<file path="src/rtl/pow_to_number.sv">
// Decodes an exponent into the one-hot value 1 << pow by walking a single set bit
// one position per clock, with valid/ready handshakes on both sides.
module pow_to_number #(
   parameter int WIDTH = 8,
   parameter int POW_W = 3
) (
   input  logic             clk,
   input  logic             rst,
   input  logic             in_valid,
   output logic             in_ready,
   input  logic [POW_W-1:0] pow,
   output logic             out_valid,
   input  logic             out_ready,
   output logic [WIDTH-1:0] number,
   output logic             err
);

   typedef enum logic [1:0] {
      IDLE,
      SHIFT,
      DONE
   } state_t;

   // One extra bit so the out-of-range compare cannot wrap when 2**POW_W == WIDTH.
   localparam logic [POW_W:0] LIMIT = (POW_W + 1)'(WIDTH);

   state_t             state, state_nxt;
   logic [POW_W-1:0]   cnt, cnt_nxt;
   logic [WIDTH-1:0]   number_nxt;
   logic               err_nxt;

   always_comb begin
      // NOTE: every signal gets a default before the case so no path can infer a latch.
      state_nxt  = state;
      cnt_nxt    = cnt;
      number_nxt = number;
      err_nxt    = err;
      in_ready   = 1'b0;
      out_valid  = 1'b0;

      unique case (state)
         IDLE: begin
            in_ready = 1'b1;
            if (in_valid) begin
               if ({1'b0, pow} >= LIMIT) begin
                  number_nxt = '0;
                  err_nxt    = 1'b1;
                  state_nxt  = DONE;
               end else begin
                  number_nxt = WIDTH'(1);
                  cnt_nxt    = pow;
                  err_nxt    = 1'b0;
                  state_nxt  = SHIFT;
               end
            end
         end
         SHIFT: begin
            if (cnt == '0) begin
               state_nxt = DONE;
            end else begin
               number_nxt = number << 1;
               cnt_nxt    = cnt - POW_W'(1);
            end
         end
         DONE: begin
            out_valid = 1'b1;
            if (out_ready) state_nxt = IDLE;
         end
         default: state_nxt = IDLE;
      endcase
   end

   always_ff @(posedge clk) begin
      // NOTE: state registers use non-blocking assignments so all of them update together.
      if (rst) begin
         state  <= IDLE;
         cnt    <= '0;
         number <= '0;
         err    <= 1'b0;
      end else begin
         state  <= state_nxt;
         cnt    <= cnt_nxt;
         number <= number_nxt;
         err    <= err_nxt;
      end
   end

endmodule
</file>
<file path="config.mk">
export PLATFORM = ihp-sg13g2
export DESIGN_NAME = pow_to_number
export DESIGN_NICKNAME = d
export VERILOG_FILES = /design/src/rtl/pow_to_number.sv
export SDC_FILE = /design/constraint.sdc
export NUM_CORES = 1
export LEC_CHECK = 0
export BUFFER_PORTS_ARGS = -buffer_cell sg13g2_buf_2
export CAP_MARGIN = 30
export CORE_MARGIN = 18
export CORE_UTILIZATION = 25
export DETAILED_ROUTE_END_ITERATION = 7
export GPL_TIMING_DRIVEN = 1
export PLACE_DENSITY = 0.47
export SYNTH_ARGS = -nofsm -noshare
export SYNTH_HDL_FRONTEND = slang
export SYNTH_SLANG_ARGS = --single-unit
</file>
<file path="constraint.sdc">
create_clock -name clk -period 1.02 [get_ports clk]
set_input_delay 0.306 -clock clk [delete_from_list [all_inputs] [get_ports clk]]
set_output_delay 0.306 -clock clk [all_outputs]
set_load 0.005 [all_outputs]
</file>
<file path="ihp-sg13g2_excerpts/config.mk">
# From ihp-sg13g2/config.mk (excerpt)
# A value set with ?= is a default, which the design's own settings replace.
export DONT_USE_CELLS += \
sg13g2_lgcp_1 \
sg13g2_sighold \
sg13g2_slgcp_1 \
sg13g2_dfrbp_2
export IO_PLACER_V ?= Metal2
export IO_PLACER_H ?= Metal3
export MIN_ROUTING_LAYER    ?= Metal2
export MAX_ROUTING_LAYER    ?= Metal5
</file>
<file path="ihp-sg13g2_excerpts/tech.lef">
# From ihp-sg13g2/lef/sg13g2_tech.lef (excerpt)
LAYER Metal2
  TYPE ROUTING ;
  DIRECTION VERTICAL ;
  PITCH 0.48 ;
  WIDTH 0.20 ;
END Metal2
LAYER Metal3
  TYPE ROUTING ;
  DIRECTION HORIZONTAL ;
  PITCH 0.42 ;
  WIDTH 0.20 ;
END Metal3
LAYER Metal4
  TYPE ROUTING ;
  DIRECTION VERTICAL ;
  PITCH 0.48 ;
  WIDTH 0.20 ;
END Metal4
LAYER Metal5
  TYPE ROUTING ;
  DIRECTION HORIZONTAL ;
  PITCH 0.42 ;
  WIDTH 0.20 ;
END Metal5
# From ihp-sg13g2/lef/sg13g2_stdcell.lef (excerpt)
SITE CoreSite
  CLASS CORE ;
  SIZE 0.48 BY 3.78 ;
END CoreSite
</file>
<file path="ihp-sg13g2_excerpts/setRC.tcl">
# From ihp-sg13g2/setRC.tcl (excerpt)
# kohm/um and pF/um, for estimates until the routed wires are extracted.
set_layer_rc -layer Metal2 -resistance 2.53519E-03 -capacitance 1.69121E-04
set_layer_rc -layer Metal3 -resistance 1.54329E-03 -capacitance 1.82832E-04
set_layer_rc -layer Metal4 -resistance 6.31424E-04 -capacitance 1.66454E-04
set_layer_rc -layer Metal5 -resistance 6.84051E-04 -capacitance 8.57431E-05
set_wire_rc -signal -resistance 2.07259E-03 -capacitance 1.73072E-04
set_wire_rc -clock -resistance 2.48603E-03 -capacitance 1.44812E-04
</file>
<file path="ihp-sg13g2_excerpts/cells.lib">
/* Parts of the Liberty data used for synthesis and timing (excerpt, values as in the source). It
   holds, for a selection of cell families, the type with the most instances after synthesis of run
   1. It also covers part of the worst setup path after layout of run 1. Delay tables are given for
   some arcs of that path. Of an arc's conditions, only those that set its delay on the path are
   kept. Other cells, attributes and tables are omitted. */
/* ihp-sg13g2/lib/sg13g2_stdcell_typ_1p20V_25C.lib */
library (sg13g2_stdcell_typ_1p20V_25C) {
  delay_model : table_lookup;
  capacitive_load_unit (1,pf);
  leakage_power_unit : "1pW";
  time_unit : "1ns";
  voltage_unit : "1V";
  nom_temperature : 25;
  nom_voltage : 1.2;
  operating_conditions (sg13g2_stdcell_typ_1p20V_25C) {
    process : 1;
    temperature : 25;
    voltage : 1.2;
  }
  lu_table_template (TIMING_DELAY_7x7ds1) {
    variable_1 : input_net_transition;
    variable_2 : total_output_net_capacitance;
  }
  cell (sg13g2_a21oi_1) {
    area : 9.072;
    cell_leakage_power : 114.477;
    pin (Y) {
      direction : "output";
      function : "!((A1*A2)+B1)";
    }
    pin (A1) {
      direction : "input";
      capacitance : 0.00301392;
    }
    pin (A2) {
      direction : "input";
      capacitance : 0.00304949;
    }
    pin (B1) {
      direction : "input";
      capacitance : 0.00287829;
    }
  }
  cell (sg13g2_a221oi_1) {
    area : 14.5152;
    pin (Y) {
      direction : "output";
      function : "!((A1*A2)+(B1*B2)+C1)";
      timing () {
        related_pin : "B1";
        timing_sense : negative_unate;
        timing_type : combinational;
        when : "(A1 * !A2 * B2 * !C1)";
        cell_rise (TIMING_DELAY_7x7ds1) {
          index_1 ("0.0186, 0.0966, 0.174, 0.3294, 0.6408, 1.263, 2.5074");
          index_2 ("0.001, 0.0234, 0.039, 0.0648, 0.108, 0.18, 0.3");
          values ( \
            "0.0954356, 0.296232, 0.433787, 0.660945, 1.04095, 1.67418, 2.72955", \
            "0.122105, 0.32595, 0.464102, 0.691878, 1.0722, 1.70558, 2.76193", \
            "0.141586, 0.351917, 0.490416, 0.718543, 1.0994, 1.73289, 2.78956", \
            "0.169938, 0.40228, 0.54362, 0.772564, 1.15366, 1.78748, 2.84372", \
            "0.207464, 0.48954, 0.64349, 0.881386, 1.26593, 1.90095, 2.95675", \
            "0.254606, 0.618826, 0.801697, 1.06937, 1.4767, 2.12261, 3.17955", \
            "0.323366, 0.80188, 1.03714, 1.36095, 1.83484, 2.5348, 3.6255" \
          );
        }
      }
    }
    pin (A1) {
      direction : "input";
      capacitance : 0.00296655;
    }
    pin (A2) {
      direction : "input";
      capacitance : 0.00300247;
    }
    pin (B1) {
      direction : "input";
      capacitance : 0.00292453;
    }
    pin (B2) {
      direction : "input";
      capacitance : 0.00302059;
    }
    pin (C1) {
      direction : "input";
      capacitance : 0.0028559;
    }
  }
  cell (sg13g2_buf_2) {
    area : 9.072;
    pin (X) {
      direction : "output";
      function : "A";
      timing () {
        related_pin : "A";
        timing_sense : positive_unate;
        timing_type : combinational;
        cell_rise (TIMING_DELAY_7x7ds1) {
          index_1 ("0.0186, 0.0966, 0.174, 0.3294, 0.6408, 1.263, 2.5074");
          index_2 ("0.001, 0.0468, 0.078, 0.1296, 0.216, 0.36, 0.6");
          values ( \
            "0.0560683, 0.126202, 0.169967, 0.241918, 0.362315, 0.562233, 0.895548", \
            "0.0935084, 0.164723, 0.20844, 0.280341, 0.400506, 0.601202, 0.934418", \
            "0.117733, 0.190429, 0.234213, 0.306203, 0.42641, 0.626761, 0.960431", \
            "0.152792, 0.229717, 0.272788, 0.344359, 0.46425, 0.664215, 0.997503", \
            "0.200937, 0.287749, 0.330368, 0.401223, 0.520785, 0.719891, 1.05289", \
            "0.26609, 0.368462, 0.411913, 0.48229, 0.601108, 0.800279, 1.13212", \
            "0.354724, 0.48041, 0.528316, 0.600564, 0.719995, 0.917843, 1.24889" \
          );
        }
      }
    }
    pin (A) {
      direction : "input";
      capacitance : 0.00261926;
    }
  }
  cell (sg13g2_dfrbpq_1) {
    area : 48.9888;
    cell_leakage_power : 510.516;
    pin (Q) {
      direction : "output";
      function : "IQ";
    }
    pin (CLK) {
      direction : "input";
      capacitance : 0.00276968;
    }
    pin (D) {
      direction : "input";
      capacitance : 0.00141962;
    }
    pin (RESET_B) {
      direction : "input";
      capacitance : 0.00508666;
    }
    ff (IQ,IQN) {
      clear : "RESET_B'";
      clocked_on : "CLK";
      next_state : "D";
    }
  }
  cell (sg13g2_dfrbpq_2) {
    area : 50.8032;
    pin (Q) {
      direction : "output";
      function : "IQ";
      timing () {
        related_pin : "CLK";
        timing_sense : non_unate;
        timing_type : rising_edge;
        cell_fall (TIMING_DELAY_7x7ds1) {
          index_1 ("0.0186, 0.0966, 0.174, 0.3294, 0.6408, 1.263, 2.5074");
          index_2 ("0.001, 0.0468, 0.078, 0.1296, 0.216, 0.36, 0.6");
          values ( \
            "0.166796, 0.229169, 0.264228, 0.321604, 0.417295, 0.576601, 0.841756", \
            "0.204373, 0.266674, 0.301771, 0.359087, 0.454836, 0.614001, 0.879566", \
            "0.229688, 0.291984, 0.327085, 0.384473, 0.480137, 0.639458, 0.904642", \
            "0.266348, 0.328652, 0.363775, 0.42114, 0.516847, 0.676008, 0.941281", \
            "0.317347, 0.379652, 0.414753, 0.472102, 0.567793, 0.727, 0.992259", \
            "0.386113, 0.448498, 0.483598, 0.540978, 0.636648, 0.795895, 1.06114", \
            "0.47277, 0.535037, 0.570129, 0.627507, 0.723248, 0.882508, 1.14765" \
          );
        }
      }
    }
    pin (CLK) {
      direction : "input";
      capacitance : 0.00277906;
    }
    pin (D) {
      direction : "input";
      capacitance : 0.00142328;
    }
    pin (RESET_B) {
      direction : "input";
      capacitance : 0.00513072;
    }
    ff (IQ,IQN) {
      clear : "RESET_B'";
      clocked_on : "CLK";
      next_state : "D";
    }
  }
  cell (sg13g2_nand3_1) {
    area : 9.072;
    cell_leakage_power : 87.1848;
    pin (Y) {
      direction : "output";
      function : "!(A*B*C)";
    }
    pin (A) {
      direction : "input";
      capacitance : 0.00287977;
    }
    pin (B) {
      direction : "input";
      capacitance : 0.00300949;
    }
    pin (C) {
      direction : "input";
      capacitance : 0.00297917;
    }
  }
  cell (sg13g2_nor2b_1) {
    area : 9.072;
    cell_leakage_power : 130.258;
    pin (Y) {
      direction : "output";
      function : "!(A+!B_N)";
    }
    pin (A) {
      direction : "input";
      capacitance : 0.00292348;
    }
    pin (B_N) {
      direction : "input";
      capacitance : 0.00226593;
    }
  }
}
</file>
Yosys cells after proc, flatten, opt, wreduce, memory -nomap -nowiden
Cells that the tools add are included.
{ "op_classes": {"n_mux": 12, "reduce_logical": 5, "n_addsub": 1, "n_eq_ne": 6} }
{ "op_table": {"columns": ["operator", "n"], "rows": [
  ["$mux W8", 2],
  ["$pmux W8 S2", 1],
  ["$ne A2 B2 Y1 const B", 4],
  ["$mux W2", 3],
  ["$mux W3", 2],
  ["$pmux W2 S3", 1],
  ["$pmux W3 S2", 1],
  ["$reduce_and A3 Y1", 2],
  ["$logic_not A3 Y1", 1],
  ["$sub A3 B1 Y3 const B", 1],
  ["$eq A2 B1 Y1 const B", 1],
  ["$eq A2 B2 Y1 const B", 1],
  ["$logic_not A2 Y1", 1],
  ["$mux W1", 2],
  ["$reduce_bool A2 Y1", 1]
]} }
{ "totals": {"word_cells": 27, "ff_bits": 13} }

Logic depth before layout (Yosys ltp)
Gate-level depths: netlist of run 1.
{ "logic_depth": {"word_depth": 3, "mapped_depth": 6} }

Worst setup path before layout of run 1
No wires, ideal clock.
{ "synth_timing": {"path_type": "input port to flip-flop", "start": "in in_valid", "end": "reg number[1]", "path_buffers": 2, "path_slack_ns": 0.045, "stages": 6, "t_required_ns": 0.894, "t_arrival_ns": 0.849, "path_cell_list": "inv_1 a221oi_1 buf_4 buf_8 nand3_1 a21oi_1"} }
{ "synth_via": {"elab_chain_cells": 2} }
{ "synth_lines": {"columns": ["item", "line", "text"], "rows": [
  ["start, declared", "9", "input logic in_valid,"],
  ["$ne A2 B2 Y1 (no source line)", null, null],
  ["$reduce_and A3 Y1 (no source line)", null, null],
  ["end signal, assigned", "83", "number <= number_nxt;"],
  ["end, declared", "14", "output logic [WIDTH-1:0] number,"]
]} }
Every way passes these cells.
A chain may end at the register's enable or synchronous reset.

Worst setup path after layout of run 1
{ "layout_timing": {"start": "reg state[0]", "end": "reg cnt[0]"} }
{ "layout_via": {"elab_chain_cells": 3, "elab_cells_between_ends": 7, "classes_between": "3 x eq/ne; 1 x mux; 3 x reduce/logical"} }
{ "layout_lines": {"columns": ["item", "line", "text"], "rows": [
  ["start, declared", "27", "state_t state, state_nxt;"],
  ["start signal, assigned", "81", "state <= state_nxt;"],
  ["$eq A2 B1 Y1 or $logic_not A2 Y1 (tied branches)", "41", "unique case (state)"],
  ["$ne A2 B2 Y1 (no source line) or $reduce_bool A2 Y1 (tied branches)", null, null],
  ["$reduce_and A3 Y1 (no source line)", null, null],
  ["end signal, assigned", "82", "cnt <= cnt_nxt;"],
  ["end, declared", "28", "logic [POW_W-1:0] cnt, cnt_nxt;"]
]} }
Parallel ways exist; a longest one is shown, timed or not.

Use of the excerpt's cells after synthesis of run 1
{ "synth_cells_by_type": {"columns": ["lib_cell", "n", "area_um2"], "rows": [
  ["dfrbpq_1", 13, 636.9],
  ["a21oi_1", 11, 99.8],
  ["nand3_1", 8, 72.6],
  ["nor2b_1", 6, 54.4],
  ["a221oi_1", 2, 29.0],
  ["other types (14)", 34, 319.3],
  ["all cells", 74, 1212.0]
]} }

Cell delays on the worst setup path of the routed design of run 1
Extracted parasitics: loads include the wires, and delays are computed at the effective capacitance, not at the whole load.
{ "layout_path_start": {"path_type": "flip-flop to flip-flop", "launch_clock_arrival_ns": 0.1749} }
{ "layout_arcs": {"columns": ["lib_cell", "pins", "edge_in_out", "wire_delay_in_ns", "input_transition_ns", "load_pF", "arc_delay_ns", "out_arrival_ns"], "rows": [
  ["dfrbpq_2", "CLK -> Q", "rise -> fall", 0.0000, 0.0842, 0.0179, 0.2213, 0.3962],
  ["nor2b_1", "B_N -> Y", "fall -> fall", 0.0002, 0.0402, 0.0040, 0.0754, 0.4719],
  ["a221oi_1", "B1 -> Y", "fall -> rise", 0.0000, 0.0283, 0.0033, 0.1194, 0.5914],
  ["buf_2", "A -> X", "rise -> rise", 0.0000, 0.1118, 0.0331, 0.1481, 0.7394],
  ["buf_1", "A -> X", "rise -> rise", 0.0004, 0.0782, 0.0055, 0.0884, 0.8283],
  ["o21ai_1", "B1 -> Y", "rise -> fall", 0.0001, 0.0337, 0.0041, 0.0481, 0.8765],
  ["a221oi_1", "A1 -> Y", "fall -> rise", 0.0000, 0.0444, 0.0022, 0.1274, 1.0039]
]} }
{ "layout_path_end": {"t_arrival_ns": 1.0039, "t_required_ns": 1.0664, "path_slack_ns": 0.0625} }

==> flow_summary.ini, run 1 <==
[run_status]
outcome = finished, final reports clean

[logic_synthesis]
synthSimpleGateAreaFrac_pct = 20.66
ys_types = 19
synth_comb_area_leader = simple AND/OR/NAND/NOR gates
synthXorXnorAreaFrac_pct = 0
syn_inst = 74
synth-compound-area-share_pct = 15.57
avgSynthCellArea_um2 = 16.38
ys_seq_area_share_pct = 52.55
synth_mux_area_share_pct = 1.497
yosysWarningCount = 1
netlist_area_mm2 = 0.001212
synth-seq-cells = 13

[min_path]
min_path_type = in2reg
holdPathEnd = cnt[2]
hold_start = rst
holdPathStages = 2

[floorplan]
fp.dieW_um = 105.6
start_util_pct = 25.77
row_count = 18
dieArea_mm2 = 0.01116
taps = 0
die_y_um = 105.6
io_pins = 18
core-area_mm2 = 0.004703

[cells_and_area]
instances_no_fill = 118
layout_common_cells = 23 x buf_2, 13 x tiehi, 12 x buf_1, 11 x a21oi_1, 10 x dfrbpq_1
drive_gt1_share_pct = 23.73
fill_cells = 330
antenna_cells = 0
area_growth_syn_to_layout_pct = 28.44
mostFrequentLayoutCell = buf_2
nNetsFinal = 126

[pwr]
p_clk_share_pct = 14.8
seq_power_share_pct = 64.9
p_int_mw = 0.9146
max-vdd-ir-drop_uv = 2396
power_mw = 1.149
switchingPower_mw = 0.2342
p_leak_nw = 200.0
p_sw_share_pct = 20.38
power.density_mw_per_mm2 = 738.1
power_frac_comb_pct = 20.3

[worst_setup_path]
cp_slowest_cell = dfrbpq_2
cp.required_ns = 1.07
ff2ff_setup_slack_ns = 0.06
timing.rr.end = cnt[0]
cp.arrival_ns = 1.00
worst_setup_path_end_kind = flop
critical_path_class = reg2reg
start_kind = flop
critPathMaxFanout = 7
crit_top_cell = a221oi_1
reg2regPathDepth = 6
r2r_start = state[0]
crit_path_max_incr_delay_ns = 0.22
crit_chain = nor2b_1 -> a221oi_1 -> buf_2 -> buf_1 -> o21ai_1 -> a221oi_1

[sta]
fin_crit_sh_pct = 93.87
fin_crit_ns = 0.9575
drv_fanout = 0
hold_viol_final = 0
whs_ns = 0.2809
slew_violations = 0
timing.fmax_ghz = 1.044
worst_slew_pin_slew_ns = 0.1869
setup_violations = 0
setup-tns-final_ns = 0
fin_skew_ns = 0.009245
slew_headroom_pct = 92.55
rsz0062_at_grt = yes

[grt]
overflow = 0
grt_pass1_wl_um = 3232
grt_pass1_vias = 542
track_usage_pct = 2.746
grt_start_max_net_pins = 9
antenna_found_initial = 0

[clocking]
cts_buffers = 3
cts_tree = built
cts.htree.levels = 1
cts_num_sinks = 13
root_buffer = buf_2
worstSkewPairLatency_ns = 0.17
cts_buffer_depth = 2
path_clk_slew_ns = 0.08
holdBufCountCts = 0

[detailed_routing]
wl_per_cell_um = 18.58
drt_first_pass_iters = 4
vias = 583
drc = 0
drt-initial-drc-count = 39
detail-route-antenna-nets = 0
wl_um = 2193
vias_per_cell = 4.941

[placed_design]
dp_hpwl_um = 1736
dpl.cell_count = 110
routabilityCongestion = 0.4507
port_buffers = 16

[run]
max_cap_viol_count = 0
[layout make-up]
cell class / count / area, um^2 / share of cell area, %
multi-input combinational: 49 / 460.9 / 29.60
timing repair buffer: 33 / 292.1 / 18.76
tie: 14 / 101.6 / 6.527
inverter: 5 / 27.22 / 1.748
clock buffer: 3 / 27.22 / 1.748
sequential: 13 / 642.3 / 41.26
clock inverter: 1 / 5.443 / 0.3496
[cell usage after synthesis]
cell | instances | area share [%]
dfrbpq_1 | 13 | 53
a21oi_1 | 11 | 8.2
nand3_1 | 8 | 6.0
nand2b_1 | 7 | 5.2
nor2b_1 | 6 | 4.5
inv_1 | 5 | 2.2
nor2_1 | 5 | 3.0
o21ai_1 | 4 | 3.0
a221oi_1 | 2 | 2.4
buf_1 | 2 | 1.2
buf_8 | 2 | 3.9
nand2_1 | 2 | 1.2
a21o_1 | 1 | 1.0
a22oi_1 | 1 | 0.90
buf_4 | 1 | 1.2
mux2_1 | 1 | 1.5
nor3_1 | 1 | 0.75
tiehi | 1 | 0.60
tielo | 1 | 0.60
[routing by layer]
metal	vias up	wire length [um]	global-route usage, %	part of all wire, %
Metal1	333	-	-	-
Metal2	242	1326	7.511	60
Metal5	-	0	0	0
Metal3	8	846	3.940	39
Metal4	0	19	0	0.87
[how the worst max path moves through the flow]
stage	startpoint	to	cells past startpoint
CTS	state[0]	number[3]	6
floorplan	in_valid	number[1]	6
global route	state[0]	number[2]	6
global placement	in_valid	number[7]	7
detailed placement	in_valid	number[3]	7
finish	state[0]	cnt[0]	6
[state kept, by name (all words and copies together), names as in the netlist]
name,flops
state,2
cnt,3
number,8
[kinds of logic (layout without fill, tap and decap cells)]
| family | count (synthesis) | count (layout) |
|---|---|---|
| AND/OR/NAND/NOR | 29 | 29 |
| AO/OA/AOI/OAI | 19 | 19 |
| flip-flops | 13 | 13 |
| buffers and inverters | 10 | 42 |
| other | 2 | 14 |
| multiplexers | 1 | 1 |
[power groups by stage]
stage / clock network [mW] / logic, mW / registers [mW]
2_1_floorplan: 0 / 0.155 / 0.755
3_3_place_gp: 0 / 0.212 / 0.758
3_5_place_dp: 0 / 0.214 / 0.758
4_1_cts: 0.180 / 0.215 / 0.740
5_1_grt: 0.201 / 0.255 / 0.745
6_report: 0.171 / 0.233 / 0.745
[metrics by stage]
step	utilization [%]	cell area, um^2	setup slack [ns]
final	33.10	1557	0.06251
after global routing	33.10	1557	-0.005255
after CTS	32.21	1515	0.006860
after detailed placement	31.52	1482	-0.09438
after global placement	31.52	1482	-0.07687
after floorplan	-	1299	0.04462
[critical path, delay by kind of cell (launching register included)]
| family | cells | cell delay [ns] |
|---|---|---|
| AND/OR/NAND/NOR | 1 | 0.08 |
| AO/OA/AOI/OAI | 3 | 0.30 |
| flip-flops | 1 | 0.22 |
| buffers and inverters | 2 | 0.24 |
[repair_timing]
action                                  CTS  global route
resized for setup                         0             6
endpoints found under the setup margin    0            11
setup buffers                             0             4
No activity file was read; power rests on OpenSTA's default activity.
==> run 2, diff against run 1 <==
--- a/config.mk
+++ b/config.mk
@@ -11,7 +11,6 @@
 export CORE_UTILIZATION = 25
 export DETAILED_ROUTE_END_ITERATION = 7
 export GPL_TIMING_DRIVEN = 1
-export PLACE_DENSITY = 0.47
 export SYNTH_ARGS = -nofsm -noshare
 export SYNTH_HDL_FRONTEND = slang
 export SYNTH_SLANG_ARGS = --single-unit
==> run 2 against run 1 <==
Compared with the run above:
- power decreased by 2.3%
- combinational power decreased by 10%
- cell area decreased by 2.3%
- highest routed layer unchanged
- sequential power about the same
- critical path type unchanged
- critical endpoint is now number[6]
- global-route usage increased by 0.15 points
- die area unchanged
- final cell count decreased by 2.5%
- first-iteration DRC count decreased by 49%
==> flow_summary.ini, run 2 (synthesized netlist as in run 1, its figures left out) <==
[sta]
setup_violations = 0
hold_viol_final = 0
drv_fanout = 0
timing.fmax_ghz = 1.014
slew_violations = 0
worst_slew_pin_slew_ns = 0.2033
fin_crit_ns = 0.9861
fin_crit_sh_pct = 96.67
rsz0062_at_grt = yes
slew_headroom_pct = 91.89
fin_skew_ns = 0.007954
setup-tns-final_ns = 0

[detailed_routing]
drt_first_pass_iters = 4
detail-route-antenna-nets = 0
wl_um = 2141
vias = 567
drt-initial-drc-count = 20
vias_per_cell = 4.930
wl_per_cell_um = 18.62
drc = 0

[grt]
use_metal3_pct = 4.437
track_usage_pct = 2.898
grt_pass1_wl_um = 3506
antenna_found_initial = 0
metal4_usage_pct = 0
grt_start_max_net_pins = 9
use_metal2_pct = 7.556
grt_pass1_vias = 599
overflow = 0
top_usage_layer = Metal2

[run_status]
outcome = finished, final reports clean

[pwr]
p_leak_nw = 202.2
power_mw = 1.123
max-vdd-ir-drop_uv = 2661
power.density_mw_per_mm2 = 738.7

[cells_and_area]
area_growth_syn_to_layout_pct = 25.45
largest_reg_flops = 8
fill_cells = 325
instances_no_fill = 115
largest_register = number
nNetsFinal = 123
layout_common_cells = 23 x buf_2, 13 x tiehi, 11 x a21oi_1, 11 x dfrbpq_1, 10 x buf_1
seqCellArea_um2 = 640.5
drive_gt1_share_pct = 23.48
utilization_pct = 32.33
multiInputGateArea_um2 = 464.5
antenna_cells = 0
mostFrequentLayoutCell = buf_2
largest_registers = number (8), cnt (3), state (2)

[floorplan]
fp.dieW_um = 105.6
io_pins = 18
dieArea_mm2 = 0.01116
die_y_um = 105.6
core-area_mm2 = 0.004703
start_util_pct = 25.77
taps = 0
row_count = 18

[placed_design]
dpl.cell_count = 110
port_buffers = 16
dp_hpwl_um = 1755
routabilityCongestion = 0.4686

[worst_setup_path]
start_kind = flop
crit_top_cell = buf_2
critPathMaxFanout = 7
worst_setup_path_end_kind = flop
cp.required_ns = 1.08
crit_path_max_incr_delay_ns = 0.22
critical_path_class = reg2reg
cp.arrival_ns = 1.05
cp_slowest_cell = dfrbpq_1
crit_chain = nor2_1 -> a221oi_1 -> buf_2 -> buf_2 -> nand2b_1 -> a21oi_1

[clocking]
cts_tree = built
cts_buffer_depth = 2
path_clk_slew_ns = 0.08
root_buffer = buf_2
holdBufCountCts = 0
cts_buffers = 3
worstSkewPairLatency_ns = 0.18
cts.htree.levels = 1
cts_num_sinks = 13

[run]
max_cap_viol_count = 0

[min_path]
min_path_type = in2reg
==> run 2: changes by cell type in the layout (fill, tap and decap cells not counted), sizes merged <==
cell / previous run / this run
buf: 36 / 33
==> run 2: metal layers <==
layer   vias up  routed length [um]
Metal5        -                   0
Metal1      324                   -
Metal4        0                  12
Metal3        6                 868
Metal2      237                1260
==> run 2: power breakdown <==
group | switching [mW] | internal (mW)
combinational | 0.101 | 0.108
sequential | 0.0179 | 0.726
clock | 0.108 | 0.0623
total | 0.227 | 0.896
==> run 2: worst paths after layout <==
path | start | endpoint | slack (ns) | depth (start not counted)
worst max-delay path | cnt[1] | number[6] | 0.03 | 6
worst min-delay path | rst | number[3] | 0.29 | 2
worst max register to register | cnt[1] | number[6] | 0.03 | 6
worst min register to register | number[7] | number[7] | 0.31 | 2
==> run 2: area by class of cell <==
cell class | count | area share [%]
multi-input combinational | 49 | 30.55
inverter | 5 | 1.790
sequential | 13 | 42.12
tie | 14 | 6.683
timing repair buffer | 30 | 16.71
clock inverter | 1 | 0.3580
clock buffer | 3 | 1.790
==> run 2: repair_timing <==
item	CTS	global route
endpoints found under the setup margin	1	10
gates resized for setup	1	5
setup buffers	0	1
pin swaps	0	2
==> run 2: stage by stage <==
| stage | area, um^2 | setup slack (ns) | hold slack [ns] |
|---|---|---|---|
| 2_1_floorplan | 1299 | 0.04462 | 0.2789 |
| 4_1_cts | 1501 | 0.008986 | 0.2856 |
| 3_3_place_gp | 1466 | -0.08546 | 0.2855 |
| 5_1_grt | 1520 | -0.03707 | 0.2884 |
| 3_5_place_dp | 1466 | -0.1105 | 0.2973 |
| 6_report | 1520 | 0.03393 | 0.2899 |
==> run 2: critical path: cells and delay by family (launching register included) <==
kind | cells | cell delay (ns)
DFF | 1 | 0.22
AOI/OAI and AO/OA | 2 | 0.26
and+or+nand+nor | 2 | 0.13
buffers and inverters | 2 | 0.26
==> run 3, diff against run 2 <==
--- a/config.mk
+++ b/config.mk
@@ -5,6 +5,7 @@
 export SDC_FILE = /design/constraint.sdc
 export NUM_CORES = 1
 export LEC_CHECK = 0
+export ABC_AREA = 1
 export BUFFER_PORTS_ARGS = -buffer_cell sg13g2_buf_2
 export CAP_MARGIN = 30
 export CORE_MARGIN = 18
==> run 3 against run 2 <==
Compared with the run above:
- clock power rose by 33%
- combinational power rose by 16%
- clock skew fell by 0.0074 ns
- synthesized area rose by 3.6%
- sequential share of layout area fell by 1.5 points
- flip-flop and latch count did not move
- maximum frequency rose by 5.0%
- hold slack improved by 0.010 ns
- power rose by 12%
- die area rose by 2.4%
- sequential power rose by 6.0%
- synthesized cell count rose by 14%
==> flow_summary.ini, run 3 <==
[clocking]
cts_num_sinks = 13
cts_buffer_depth = 2
worstSkewPairLatency_ns = 0.18
cts.htree.levels = 1
path_clk_slew_ns = 0.05
root_buffer = buf_4
cts_buffers = 3
cts_tree = built

[logic_synthesis]
ys.flop_type = dfrbpq_1
netlist_area_mm2 = 0.001256
synth_comb_area_leader = simple AND/OR/NAND/NOR gates
synth_largest_area_cell = dfrbpq_1
synth_mux_area_share_pct = 0
synth_common_cells = 17 x nand2_1, 13 x dfrbpq_1, 12 x nor2_1
ys_seq_area_share_pct = 50.72
synth-seq-cells = 13
ys_types = 19
synthSimpleGateAreaFrac_pct = 33.53
yosysMostFrequentCell = nand2_1
synth_area_leaders = dfrbpq_1 51%, nand2_1 9.8%, a21oi_1 7.9%, nor2_1 6.9%, nand3b_1 5.1%
synth-compound-area-share_pct = 10.55
avgSynthCellArea_um2 = 14.95
yosysWarningCount = 1
synth_top_area_share_pct = 50.72
syn_inst = 84
synthXorXnorAreaFrac_pct = 0

[sta]
timing.fmax_ghz = 1.065
slew_violations = 0
slew_headroom_pct = 94.07
setup-tns-final_ns = 0
fin_crit_ns = 0.9389
rsz0062_at_grt = no
setup_violations = 0
drv_fanout = 0
fin_crit_sh_pct = 92.05
worst_slew_pin_slew_ns = 0.1487
hold_viol_final = 0
fin_skew_ns = 0.0005453
setup_slack_ns = 0.08112

[run]
max_cap_viol_count = 0

[pwr]
power.density_mw_per_mm2 = 801.9
max-vdd-ir-drop_uv = 5646
p_leak_nw = 203.4

[grt]
grt_pass1_wl_um = 3844
antenna_found_initial = 0
grt_pass1_vias = 650
grt_start_max_net_pins = 9
overflow = 0
track_usage_pct = 3.131

[worst_setup_path]
r2r_start = cnt[0]
cp.arrival_ns = 0.63
critical_path_class = reg2out
startpoint = state[0]
cp.required_ns = 0.71
ff2ff_setup_slack_ns = 0.10
start_kind = flop
critPathMaxFanout = 5
worst_setup_path_end_kind = output port

[cells_and_area]
nNetsFinal = 126
largest_reg_flops = 8
largest_registers = number (8), cnt (3), state (2)
fill_cells = 341
drive_gt1_share_pct = 26.27
layout_common_cells = 17 x nand2_1, 17 x buf_2, 13 x dfrbpq_1, 13 x tiehi, 12 x nor2_1
area_growth_syn_to_layout_pct = 25.00
largest_register = number
antenna_cells = 0

[detailed_routing]
wl_um = 2371
detail-route-antenna-nets = 0
vias = 630
wl_per_cell_um = 20.09
vias_per_cell = 5.339
drc = 0
drt-initial-drc-count = 32
drt_first_pass_iters = 4

[placed_design]
place_ws_ns = 0.08431
dp_hpwl_um = 1899
port_buffers = 16
routabilityCongestion = 0.4739

[floorplan]
taps = 0
fp.dieW_um = 106.9
die_y_um = 106.9
row_count = 18
start_util_pct = 26.15
dieArea_mm2 = 0.01142
io_pins = 18
core-area_mm2 = 0.004801

[run_status]
outcome = finished, final reports clean

[min_path]
hold_start = rst
min_path_type = in2reg
## run 3: cell count changes after synthesis, sizes merged, moves of 5 or more
cell / change
nand2: +19
nor2b: -5
nor2: +9
nand3: -6
nand3b: +5
nand2b: -6
## run 3: worst paths after layout
kind | end | cells after the start
hold / removal | number[6] | 2
setup / recovery | out_valid | 3
setup reg to reg | cnt[0] | 7
hold reg to reg | number[7] | 2
## run 3: area by class of cell
class                           instances  area (um^2)  share of cell area (%)
Timing Repair Buffer                   19        185.1                   11.79
Clock inverter                          1        5.443                  0.3468
Inverter                                6        43.55                   2.775
Multi-Input combinational cell         62        553.4                   35.26
Tie cell                               14        101.6                   6.474
Clock buffer                            3        43.55                   2.775
Sequential cell                        13        636.9                   40.58
## run 3: kinds of logic (layout without fill, tap and decap cells)
family / after synthesis / count (layout)
flip-flops: 13 / 13
AND/OR/NAND/NOR: 48 / 48
AO/OA/AOI/OAI: 14 / 14
buffers and inverters: 7 / 29
other: 2 / 14
## run 3: metal layers
metal	routed length [um]	GRT usage (%)
Metal2	1361	7.556
Metal5	0	0
Metal3	1002	5.230
Metal4	7	0
## run 3: per-stage QoR
stage	cell area, um^2	util [%]	power (mW)	instances	hold WS [ns]
CTS	1568	32.65	1.263	118	0.3013
detailed placement	1519	31.63	1.040	114	0.3094
global placement	1519	31.63	1.035	114	0.3047
global route	1569	32.69	1.325	118	0.3075
finish	1569	32.69	1.259	118	0.2999
floorplan	1343	-	0.9432	96	0.2799
## run 3: timing repair
action | in CTS | in global routing
resized for setup | 0 | 1
setup buffers | 0 | 0
hold buffers | 0 | 0
endpoints found under the setup margin | 0 | 1
## run 3: worst max-delay path, cell delays in order (launching register included)
cell      delay, ns
dfrbpq_1       0.21
buf_2          0.11
nor2_1         0.06
buf_2          0.08
## run 3: report_power, final
group	total (mW)	internal (mW)	switching (mW)
sequential	0.789	0.759	0.0300
clock	0.228	0.112	0.116
combinational	0.242	0.104	0.138
total	1.26	0.975	0.284
